[src/rtl/pie_decoder.sv]
// PIE downlink receiver: measures rising-edge intervals, validates delimiter/data-0/RTCAL/TRCAL
// and slices data symbols against RTCAL/2. Define PIE_GLITCH_FILTER_EN to enable the input deglitcher.
module pie_decoder #(
    parameter int unsigned CNT_WIDTH    = 8,
    parameter int unsigned DELIM_MIN    = 2,
    parameter int unsigned DELIM_MAX    = 6,
    parameter int unsigned IDLE_TIMEOUT = 128,
    parameter int unsigned SYNC_STAGES  = 2,
    parameter int unsigned GLITCH_LEN   = 2
) (
    input  logic                 clk,
    input  logic                 rst,
    input  logic                 in_pie,
    output logic                 out_dat,
    output logic                 out_vld,
    output logic [CNT_WIDTH-1:0] rtcal,
    output logic [CNT_WIDTH-1:0] trcal,
    output logic                 trcal_vld,
    output logic                 frame_active,
    output logic                 frame_done,
    output logic                 err
);

    localparam int unsigned XW = CNT_WIDTH + 2;

    localparam logic [2:0] S_IDLE  = 3'd0;
    localparam logic [2:0] S_DELIM = 3'd1;
    localparam logic [2:0] S_DATA0 = 3'd2;
    localparam logic [2:0] S_RTCAL = 3'd3;
    localparam logic [2:0] S_CAL3  = 3'd4;
    localparam logic [2:0] S_DATA  = 3'd5;

    if (SYNC_STAGES < 2) begin : g_sync_chk
        $error("SYNC_STAGES must be at least 2");
    end
    if (GLITCH_LEN < 1) begin : g_glitch_chk
        $error("GLITCH_LEN must be at least 1");
    end

    logic [SYNC_STAGES-1:0] r_sync;
    logic                   w_sync;
    logic                   w_line;
    logic                   r_line_d;
    logic [CNT_WIDTH-1:0]   r_cnt;
    logic [CNT_WIDTH-1:0]   r_lcnt;
    logic [CNT_WIDTH-1:0]   r_d0;
    logic [2:0]             r_state;

    // Preset to idle-high so reset release never creates a false edge
    always_ff @(posedge clk or posedge rst) begin
        if (rst) r_sync <= '1;
        else     r_sync <= {r_sync[SYNC_STAGES-2:0], in_pie};
    end
    assign w_sync = r_sync[SYNC_STAGES-1];

`ifdef PIE_GLITCH_FILTER_EN
    localparam int unsigned GW = $clog2(GLITCH_LEN + 1);
    logic          r_filt;
    logic [GW-1:0] r_gcnt;

    // New level accepted only after GLITCH_LEN consecutive differing samples
    always_ff @(posedge clk or posedge rst) begin
        if (rst) begin
            r_filt <= 1'b1;
            r_gcnt <= '0;
        end else if (w_sync == r_filt) begin
            r_gcnt <= '0;
        end else if (r_gcnt == GW'(GLITCH_LEN - 1)) begin
            r_filt <= w_sync;
            r_gcnt <= '0;
        end else begin
            r_gcnt <= r_gcnt + GW'(1);
        end
    end
    assign w_line = r_filt;
`else
    assign w_line = w_sync;
`endif

    logic                 w_rise;
    logic                 w_fall;
    logic [CNT_WIDTH-1:0] w_len;
    logic [CNT_WIDTH-1:0] w_llen;
    logic [CNT_WIDTH-1:0] w_pivot;
    logic [XW-1:0]        w_len_x;
    logic [XW-1:0]        w_d0x2;
    logic [XW-1:0]        w_d0x4;
    logic                 w_delim_ok;
    logic                 w_rt_ok;
    logic                 w_timeout;

    assign w_rise     = w_line & ~r_line_d;
    assign w_fall     = ~w_line & r_line_d;
    // Interval lengths at the edge cycle; counters saturate at all-ones
    assign w_len      = (r_cnt == '1)  ? r_cnt  : r_cnt + CNT_WIDTH'(1);
    assign w_llen     = (r_lcnt == '1) ? r_lcnt : r_lcnt + CNT_WIDTH'(1);
    assign w_pivot    = rtcal >> 1;
    assign w_len_x    = XW'(w_len);
    assign w_d0x2     = {1'b0, r_d0, 1'b0};
    assign w_d0x4     = {r_d0, 2'b00};
    assign w_delim_ok = (w_llen >= CNT_WIDTH'(DELIM_MIN)) && (w_llen <= CNT_WIDTH'(DELIM_MAX));
    assign w_rt_ok    = (w_len_x > w_d0x2) && (w_len_x < w_d0x4);
    assign w_timeout  = r_cnt > CNT_WIDTH'(IDLE_TIMEOUT);

    logic [2:0]           w_state_nxt;
    logic [CNT_WIDTH-1:0] w_d0_nxt;
    logic [CNT_WIDTH-1:0] w_rtcal_nxt;
    logic [CNT_WIDTH-1:0] w_trcal_nxt;
    logic                 w_tvld_nxt;
    logic                 w_fa_nxt;
    logic                 w_dat_nxt;
    logic                 w_vld_nxt;
    logic                 w_done_nxt;
    logic                 w_err_nxt;

    always_comb begin
        w_state_nxt = r_state;
        w_d0_nxt    = r_d0;
        w_rtcal_nxt = rtcal;
        w_trcal_nxt = trcal;
        w_tvld_nxt  = trcal_vld;
        w_fa_nxt    = frame_active;
        w_dat_nxt   = out_dat;
        w_vld_nxt   = 1'b0;
        w_done_nxt  = 1'b0;
        w_err_nxt   = 1'b0;
        case (r_state)
            S_IDLE: begin
                if (w_fall) w_state_nxt = S_DELIM;
            end
            S_DELIM: begin
                if (w_rise) begin
                    if (w_delim_ok) begin
                        w_state_nxt = S_DATA0;
                        w_fa_nxt    = 1'b1;
                        w_rtcal_nxt = '0;
                        w_trcal_nxt = '0;
                        w_tvld_nxt  = 1'b0;
                    end else begin
                        w_state_nxt = S_IDLE;
                    end
                end
            end
            S_DATA0, S_RTCAL, S_CAL3: begin
                if (w_rise) begin
                    w_state_nxt = S_DATA;
                    if (r_state == S_DATA0) begin
                        w_d0_nxt    = w_len;
                        w_state_nxt = S_RTCAL;
                    end else if (r_state == S_RTCAL) begin
                        if (w_rt_ok) begin
                            w_rtcal_nxt = w_len;
                            w_state_nxt = S_CAL3;
                        end else begin
                            w_err_nxt   = 1'b1;
                            w_fa_nxt    = 1'b0;
                            w_state_nxt = S_IDLE;
                        end
                    end else if (w_len > rtcal) begin
                        w_trcal_nxt = w_len;
                        w_tvld_nxt  = 1'b1;
                    end else begin
                        // Frame-sync: this interval is already the first data symbol
                        w_dat_nxt = w_len > w_pivot;
                        w_vld_nxt = 1'b1;
                    end
                end else if (w_timeout) begin
                    w_err_nxt   = 1'b1;
                    w_fa_nxt    = 1'b0;
                    w_state_nxt = S_IDLE;
                end
            end
            S_DATA: begin
                if (w_rise) begin
                    w_dat_nxt = w_len > w_pivot;
                    w_vld_nxt = 1'b1;
                end else if (r_cnt >= rtcal) begin
                    w_done_nxt  = 1'b1;
                    w_fa_nxt    = 1'b0;
                    // Low line here means the next delimiter has already begun
                    w_state_nxt = w_line ? S_IDLE : S_DELIM;
                end
            end
            default: w_state_nxt = S_IDLE;
        endcase
    end

    always_ff @(posedge clk or posedge rst) begin
        if (rst) begin
            r_state      <= S_IDLE;
            r_line_d     <= 1'b1;
            r_cnt        <= '0;
            r_lcnt       <= '0;
            r_d0         <= '0;
            rtcal        <= '0;
            trcal        <= '0;
            trcal_vld    <= 1'b0;
            frame_active <= 1'b0;
            out_dat      <= 1'b0;
            out_vld      <= 1'b0;
            frame_done   <= 1'b0;
            err          <= 1'b0;
        end else begin
            r_state      <= w_state_nxt;
            r_line_d     <= w_line;
            r_cnt        <= w_rise ? '0 : w_len;
            r_lcnt       <= w_fall ? '0 : w_llen;
            r_d0         <= w_d0_nxt;
            rtcal        <= w_rtcal_nxt;
            trcal        <= w_trcal_nxt;
            trcal_vld    <= w_tvld_nxt;
            frame_active <= w_fa_nxt;
            out_dat      <= w_dat_nxt;
            out_vld      <= w_vld_nxt;
            frame_done   <= w_done_nxt;
            err          <= w_err_nxt;
        end
    end

endmodule

[config.mk]
export PLATFORM = ihp-sg13g2
export DESIGN_NAME = pie_decoder
export DESIGN_NICKNAME = d
export VERILOG_FILES = /design/src/rtl/pie_decoder.sv
export SDC_FILE = /design/constraint.sdc
export NUM_CORES = 1
export LEC_CHECK = 0
export BUFFER_PORTS_ARGS = -buffer_cell sg13g2_buf_4
export CAP_MARGIN = 15
export CORE_MARGIN = 22
export CORE_UTILIZATION = 31
export CTS_CLUSTER_DIAMETER = 30
export DETAILED_ROUTE_END_ITERATION = 16
export PLACE_DENSITY = 0.53
export SLEW_MARGIN = 5
export SYNTH_ARGS = -nofsm -noshare
export SYNTH_HDL_FRONTEND = slang
export SYNTH_SLANG_ARGS = --single-unit
[constraint.sdc]
create_clock -name clk -period 2.9 [get_ports clk]
set_clock_uncertainty 0.15 [all_clocks]
set_input_delay 0.58 -clock clk [delete_from_list [all_inputs] [get_ports clk]]
set_output_delay 0.58 -clock clk [all_outputs]
set_load 0.005 [all_outputs]
# == Word level (Yosys, flattened, before mapping) ==
# Cells that the tools add are included.
# W data, S select, Z words.
# totals
ff_bits,52
in_bits,3
output_inout_bits,22
elab_cells,131
# op_classes
add_sub_neg,2
order_cmp,8
n_eq_ne,24
mux,66
bitwise,4
reduce_logical,13
# op_table
cell,count
$mux W8,14
$mux W1,35
$pmux W8 S2,2
$mux W3,9
$ne A2 B2 Y1 const B,13
$add A8 B1 Y8 const B,2
$eq A8 B8 Y1 const B,2
$reduce_and A7 Y1,2
$ne A3 B3 Y1 const B,4
$pmux W3 S4,1
$lt A8 B10 Y1,1
$gt A8 B9 Y1,1
$reduce_and A9 Y1,1
$ge A8 B2 Y1 const B,1
$ge A8 B8 Y1,1
$gt A8 B7 Y1,1
$gt A8 B8 Y1,1
$gt A8 B8 Y1 const B,1
$le A8 B3 Y1 const B,1
$eq A3 B2 Y1 const B,2
$eq A3 B3 Y1 const B,2
$pmux W1 S2,3
$reduce_and A6 Y1,1
$reduce_and A5 Y1,1
other kinds (11),15

# == Depth between registers and ports, before layout ==
# Gate-level depths: netlist of the first run.
# logic_depth
depth_word,9
mapped_depth,12
depth_no_buf,9

# == Worst setup path before layout of the first run ==
# OpenSTA, ideal clock, no wires.
# synth_timing
path_type,reg-to-reg
startpoint,register r_cnt[1]
endpoint,register rtcal[1]
arrival_ns,1.625
required_time_ns,2.632
slack_ns,1.007
stages_incl_launch_ff,12
n_path_buf,2
period_less_slack_ns,1.893
path_cell_list,dfrbpq_1 > buf_16 > nand3_1 > xor2_1 > a22oi_1 > nor2b_1 > o21ai_1 > a21o_1 > a221oi_1 > nand3_1 > buf_4 > mux2_1
# synth_via
elab_chain_cells,7
elab_cells_between_ends,13
cone_classes,add/sub: 1; order compare: 2; eq/ne: 2; mux: 6; reduce/logical: 2
# synth_rtl
item,line,rtl
start: declaration,44,logic [CNT_WIDTH-1:0] r_cnt;
start signal: assignment,206,r_cnt <= w_rise ? '0 : w_len;
$add A8 B1 Y8 / $eq A8 B8 Y1 (equally long branches),95,assign w_len = (r_cnt == '1) ? r_cnt : r_cnt + CNT_WIDTH'(1);
$mux W8 (*),95,
"parallel branches: the longest is 5 deep, another holds $lt A8 B10 Y1",n/a,
end signal: assignment,209,rtcal <= w_rtcal_nxt;
end: declaration,16,"output logic [CNT_WIDTH-1:0] rtcal,"
# Every way passes the cells marked *. The select of a mux whose other input is x is not followed.
# A chain may end at the register's enable or synchronous reset.

# == Worst setup path in the final report of the first run ==
# layout_timing
startpoint,register r_cnt[0]
endpoint,register rtcal[1]
# Same word-level chain as after synthesis.

==> qor.csv, run 1 <==
stage;metric;value;unit
floorplan;floorplan row count;36;
timing;worst-margin pin slew;371;ps
drt;DRT iter0 DRCs;197;
layout;most common cell after layout, fill and taps aside;dfrbpq_1;
synth;Post-Syn Area;0.00600;sq mm
synth;#FFs+latches synth;52;
drt;WL Metal2;6030;um
timing;fin. max-slew vios;0;
setup_path;crit start category;flip-flop;
timing;Tmin final;2450;ps
drt;first-pass detailed-route iteration total;6;
setup_path;Largest stage delay, worst path;270;ps
setup_path;Critical Path AT;2360;ps
synth;Cell variety after synth;34;
power;P per Cell Area;364;mW/mm^2
floorplan;IO Pins;25;
clock_tree;CTS Root Cell;buf_8;
clock_tree;CTS tree;built;
floorplan;die area;0.0335;sq mm
setup_path;CP top delay family;compound AO/OA/AOI/OAI gates;
setup_path;slowest cell on the critical path;nand3_1;
timing;max frequency;408;MHz
clock_tree;clock latency at the later pin of the worst-skew pair;180;ps
floorplan;Chip Width;183;um
timing;relative slew slack;0.852;
power;Leak;790;nW
place;gp weighted congestion;0.480;
run_status;outcome;complete, no violations;
place;IO Port Bufs;24;
clock_tree;Setup Fix Bufs, Post-CTS;0;
run;max_cap viols;0;
synth;average size of a mapped cell;14.9;sq um
floorplan;core box area;0.0189;sq mm
timing;final hold violations;0;
layout;most frequent cells in the layout;dfrbpq_1 (52), o21ai_1 (40), nand2_1 (40), nor2_1 (34), buf_1 (32);
clock_tree;Worst-path clk slew;30;ps
clock_tree;clock tree buffer depth;2;
setup_path;Critical Path RT;2810;ps
synth;Seq/Total Area, Yosys;0.424;
synth;Post-Syn Nets;406;
synth;Ys Warns;1;
layout;ANT cells;0;
place;placed cells;437;
floorplan;Initial Util;0.318;
drt;Metal3 wire len;5440;um
drt;total wire length;11700;um
grt;GRT Util Overall;0.0496;
layout;Nets;451;
power;VDD IR max;0.00320;V
drt;Metal4 Wirelength;243;um
timing;max-fanout violation count;0;
grt;largest net degree at the start of global routing;9;
clock_tree;total CTS buffers;9;
layout;layout cell share with drive strength beyond 1;0.0889;
timing;setup TNS;0;ps
grt;initial antenna violation count;0;
drt;total number of vias;2974;
floorplan;Die H;183;um
layout;Layout area overhead;8.86;%
setup_path;count of buffer and inverter cells on the critical path;2;
setup_path;CP cell instances;buf_1 -> nand3_1 -> xor2_1 -> a22oi_1 -> nor2b_1 -> o21ai_1 -> a21o_1 -> a221oi_1 -> nand3_1 -> buf_1 -> mux2_1;
timing;RSZ-0062 raised after global routing;false;
drt;Routed Antenna Nets;0;
grt;first-pass GRT wire length;19300;um
clock_tree;CTS resizes;0;
setup_path;kind of end point of the critical path;flip-flop;
layout;final non-filler cell total;450;
clock_tree;CTS HTree Levels;3;
setup_path;Critical Path Fanout Max;8;
grt;vias in the first global route;3048;
timing;post-route clock period utilization;0.845;
grt;GRT overflow;0;
drt;Residual DRC;0;
place;DPL Wire Length;9080;um
setup_path;WS Path Type;flip-flop to flip-flop;
synth;Syn Inst Count;403;
clock_tree;clock sinks;52;
drt;Via density;6.61;
floorplan;Well Taps;0;
timing;Final setup violation count;0;
clock_tree;CTS Hold Bufs;0;
drt;DR WL/cell;26.0;um
min_path;hold crit path type;flip-flop to flip-flop;
cell families after synthesis:
family                 share of synthesized area
AO/OA/AOI/OAI                              0.161
multiplexers                              0.0544
flip-flops                                 0.424
XOR/XNOR                                  0.0218
buffers and inverters                     0.0692
AND/OR/NAND/NOR                            0.269
worst reg2reg max path: stages, from the launching register on:
cell and delay, ps:
dfrbpq_1 220, buf_1 170, nand3_1 270, xor2_1 220, a22oi_1 150, nor2b_1 130
o21ai_1 80, a21o_1 140, a221oi_1 250, nand3_1 160, buf_1 210, mux2_1 180
synth_stat cells:
master,instances,share of area
a221oi_1,12,0.029
xnor2_1,8,0.019
nor2_1,34,0.041
buf_2,7,0.011
a21oi_2,2,0.0048
nor4_1,4,0.0073
buf_8,2,0.0079
or4_1,1,0.0024
a21oi_1,27,0.041
xor2_1,1,0.0024
a21o_1,7,0.015
and3_1,2,0.0042
and3_2,1,0.0021
nand3_1,21,0.032
nor2b_2,1,0.0021
buf_4,6,0.015
mux2_1,18,0.054
nor2_2,1,0.0018
buf_1,8,0.0097
or3_1,2,0.0042
dfrbpq_1,52,0.42
nand2b_1,2,0.0030
or2_1,5,0.0076
nor3_1,15,0.023
nand3b_1,4,0.0085
nor2b_1,22,0.033
nand4_1,6,0.011
a22oi_1,6,0.011
and4_1,2,0.0048
nand2_1,40,0.048
and2_1,22,0.033
buf_16,1,0.0076
inv_1,21,0.019
o21ai_1,40,0.060
flip-flops by register name, indices dropped and copies added (netlist names), 2 cells and up:
| name | count |
|---|---|
| r_cnt | 8 |
| r_d0 | 8 |
| r_lcnt | 8 |
| rtcal | 8 |
| trcal | 8 |
| r_state | 3 |
| r_sync | 2 |
worst paths after layout:
kind | from | to | slack [ps] | cells past startpoint
max | r_cnt[0] | rtcal[1] | 450 | 11
max reg2reg | r_cnt[0] | rtcal[1] | 450 | 11
min reg2reg | r_sync[0] | r_sync[1] | 50 | 0
min | r_sync[0] | r_sync[1] | 50 | 0
max in group asynchronous | rst | r_lcnt[4] | 1370 | 5
min in group asynchronous | rst | trcal[0] | 640 | 2
metrics by stage:
step                setup WS (ps)  power, W  hold WS (ps)  instance area, sq um  utilization
finish                        450   0.00238          46.6                  6530        0.346
global route                  259   0.00251          55.5                  6530        0.346
CTS                           476   0.00239          46.1                  6530        0.346
detailed placement            501   0.00196          36.3                  6300        0.334
global placement              550   0.00196          36.4                  6300        0.334
floorplan                    1010   0.00176          33.6                  6000            -
power breakdown:
part	total [W]	internal (W)	switching [W]
clock network	0.000424	0.000233	0.000191
registers	0.00124	0.00115	0.0000814
logic	0.000717	0.000314	0.000403
total	0.00238	0.00170	0.000675
cell type report:
class | count | area, sq um
multi-input combinational | 306 | 3040
inverter | 21 | 114
timing repair buffer | 58 | 599
sequential | 52 | 2550
clock inverter | 4 | 21.8
fill | 1273 | 12300
clock buffer | 9 | 212
per-layer routing:
layer	up-vias	global-route usage	share of wire
Metal5	-	0	0
Metal4	0	0	0.021
Metal3	52	0.0793	0.46
Metal2	1386	0.124	0.51
Metal1	1536	-	-
Note: power is estimated with default switching activity, not from simulation.
==> run 2: changes to the inputs <==
==> constraint.sdc (replaced) <==
create_clock -name clk -period 2.3 [get_ports clk]
set_clock_uncertainty 0.15 [all_clocks]
set_input_delay 0.46 -clock clk [delete_from_list [all_inputs] [get_ports clk]]
set_output_delay 0.46 -clock clk [all_outputs]
set_load 0.005 [all_outputs]
==> run 2 against run 1 <==
  * Global-route usage rose by 0.065 points
  * Sequential power rose by 27%
  * Combinational power rose by 27%
  * Via count fell by 1.2%
  * Clock-buffer cell count did not move
  * Critical path type unchanged
  * Largest cell class unchanged
  * Highest routed layer unchanged
==> qor.csv, run 2 (same netlist as run 1, synthesis figures left out) <==
stage;metric;value;unit
run_status;outcome;complete, no violations;
setup_path;Critical Path Fanout Max;8;
grt;Metal4 Usage GRT;0;
floorplan;core box area;0.0189;sq mm
drt;Via density;6.33;
clock_tree;CTS Hold Bufs;0;
timing;RSZ-0062 raised after global routing;false;
layout;most frequent cells in the layout;dfrbpq_1 (52), buf_1 (42), o21ai_1 (40), nand2_1 (40), nor2_1 (34);
clock_tree;Worst-path clk slew;30;ps
grt;busiest layer in global routing;Metal2;
timing;fin. max-slew vios;0;
timing;setup TNS;0;ps
setup_path;Critical Path RT;2210;ps
run;max_cap viols;0;
drt;total number of vias;2939;
grt;initial antenna violation count;0;
place;IO Port Bufs;24;
power;VDD IR max;0.00387;V
drt;DRT iter0 DRCs;148;
drt;total wire length;11900;um
timing;Tmin final;2150;ps
timing;max-fanout violation count;0;
floorplan;die area;0.0335;sq mm
layout;Layout area overhead;10.7;%
power;P per Cell Area;452;mW/mm^2
power;Pwr Total;0.00300;W
layout;layout cell share with drive strength beyond 1;0.0970;
clock_tree;clock sinks;52;
power;Leak;792;nW
layout;Nets;465;
timing;max frequency;465;MHz
floorplan;Initial Util;0.318;
place;placed cells;451;
grt;vias in the first global route;3056;
floorplan;Die H;183;um
clock_tree;CTS Root Cell;buf_8;
timing;worst-margin pin slew;313;ps
setup_path;Critical Path AT;2060;ps
drt;first-pass detailed-route iteration total;4;
grt;GRT Util Overall;0.0502;
grt;GRT overflow;0;
clock_tree;total CTS buffers;9;
floorplan;IO Pins;25;
drt;Residual DRC;0;
min_path;hold crit path type;flip-flop to flip-flop;
floorplan;floorplan row count;36;
clock_tree;CTS HTree Levels;3;
drt;DR WL/cell;25.6;um
grt;Metal3 Use GR;0.0788;
layout;most common cell after layout, fill and taps aside;dfrbpq_1;
layout;Layout Utilization;0.352;
setup_path;WS Path Type;flip-flop to flip-flop;
clock_tree;clock tree buffer depth;2;
floorplan;Chip Width;183;um
timing;final hold violations;0;
floorplan;Well Taps;0;
drt;Metal4 Wirelength;229;um
layout;final non-filler cell total;464;
drt;Metal3 wire len;5130;um
clock_tree;CTS tree;built;
setup_path;crit start category;flip-flop;
place;DPL Wire Length;9600;um
timing;post-route clock period utilization;0.934;
setup_path;kind of end point of the critical path;flip-flop;
drt;WL Metal2;6500;um
drt;Routed Antenna Nets;0;
clock_tree;Setup Fix Bufs, Post-CTS;0;
clock_tree;clock latency at the later pin of the worst-skew pair;180;ps
layout;ANT cells;0;
timing;Hold Slack;42.8;ps
grt;first-pass GRT wire length;19600;um
timing;relative slew slack;0.875;
grt;largest net degree at the start of global routing;9;
timing;Final setup violation count;0;
grt;Metal2 GRT Util;0.128;
place;gp weighted congestion;0.479;
-- run 2: cell types whose count changed in the layout (fill, tap and decap cells not counted) --
cell    previous run  this run
buf_1             32        42
and4_1             2         1
and4_2             0         1
buf_2              2         6
-- run 2: worst paths after layout --
kind	startpoint	endpoint	cells after the start	slack, ps
max in group asynchronous	rst	r_lcnt[4]	4	1040
min	r_sync[0]	r_sync[1]	0	40
min reg2reg	r_sync[0]	r_sync[1]	0	40
max reg2reg	r_cnt[1]	rtcal[4]	11	150
min in group asynchronous	rst	trcal[2]	2	500
max	r_cnt[1]	rtcal[4]	11	150
-- run 2: power breakdown --
group	switching, W	internal (W)	total (W)
logic	0.000499	0.000409	0.000908
clock network	0.000231	0.000293	0.000525
registers	0.000116	0.00145	0.00157
-- run 2: per-layer routing --
metal / vias up / part of all wire
Metal4: 0 / 0.019
Metal3: 55 / 0.43
Metal5: - / 0
Metal2: 1319 / 0.55
Metal1: 1565 / -
-- run 2: cell type report --
cell class,count,area [sq um]
clock buffer,9,212
multi-input combinational,306,3040
sequential,52,2550
fill,1238,12200
timing repair buffer,72,708
inverter,21,114
clock inverter,4,21.8
-- run 2: critical path, cell delays in order (launching register included) --
cell	delay, ps
dfrbpq_1	200
buf_1	150
and2_1	200
xnor2_1	150
a22oi_1	140
nor2b_1	140
o21ai_1	90
a21o_1	130
a221oi_1	220
nand3_1	150
buf_2	160
mux2_1	150
-- run 2: repair_timing --
action / CTS / global route
endpoints found under the setup margin: 0 / 16
resized for setup: 0 / 4
hold endpoints to repair: 0 / 0
-- run 2: through the flow --
step	setup slack [ps]	area, sq um
floorplan	407	6000
global placement	167	6400
detailed placement	119	6400
CTS	104	6640
global route	3.18	6640
finish	151	6640
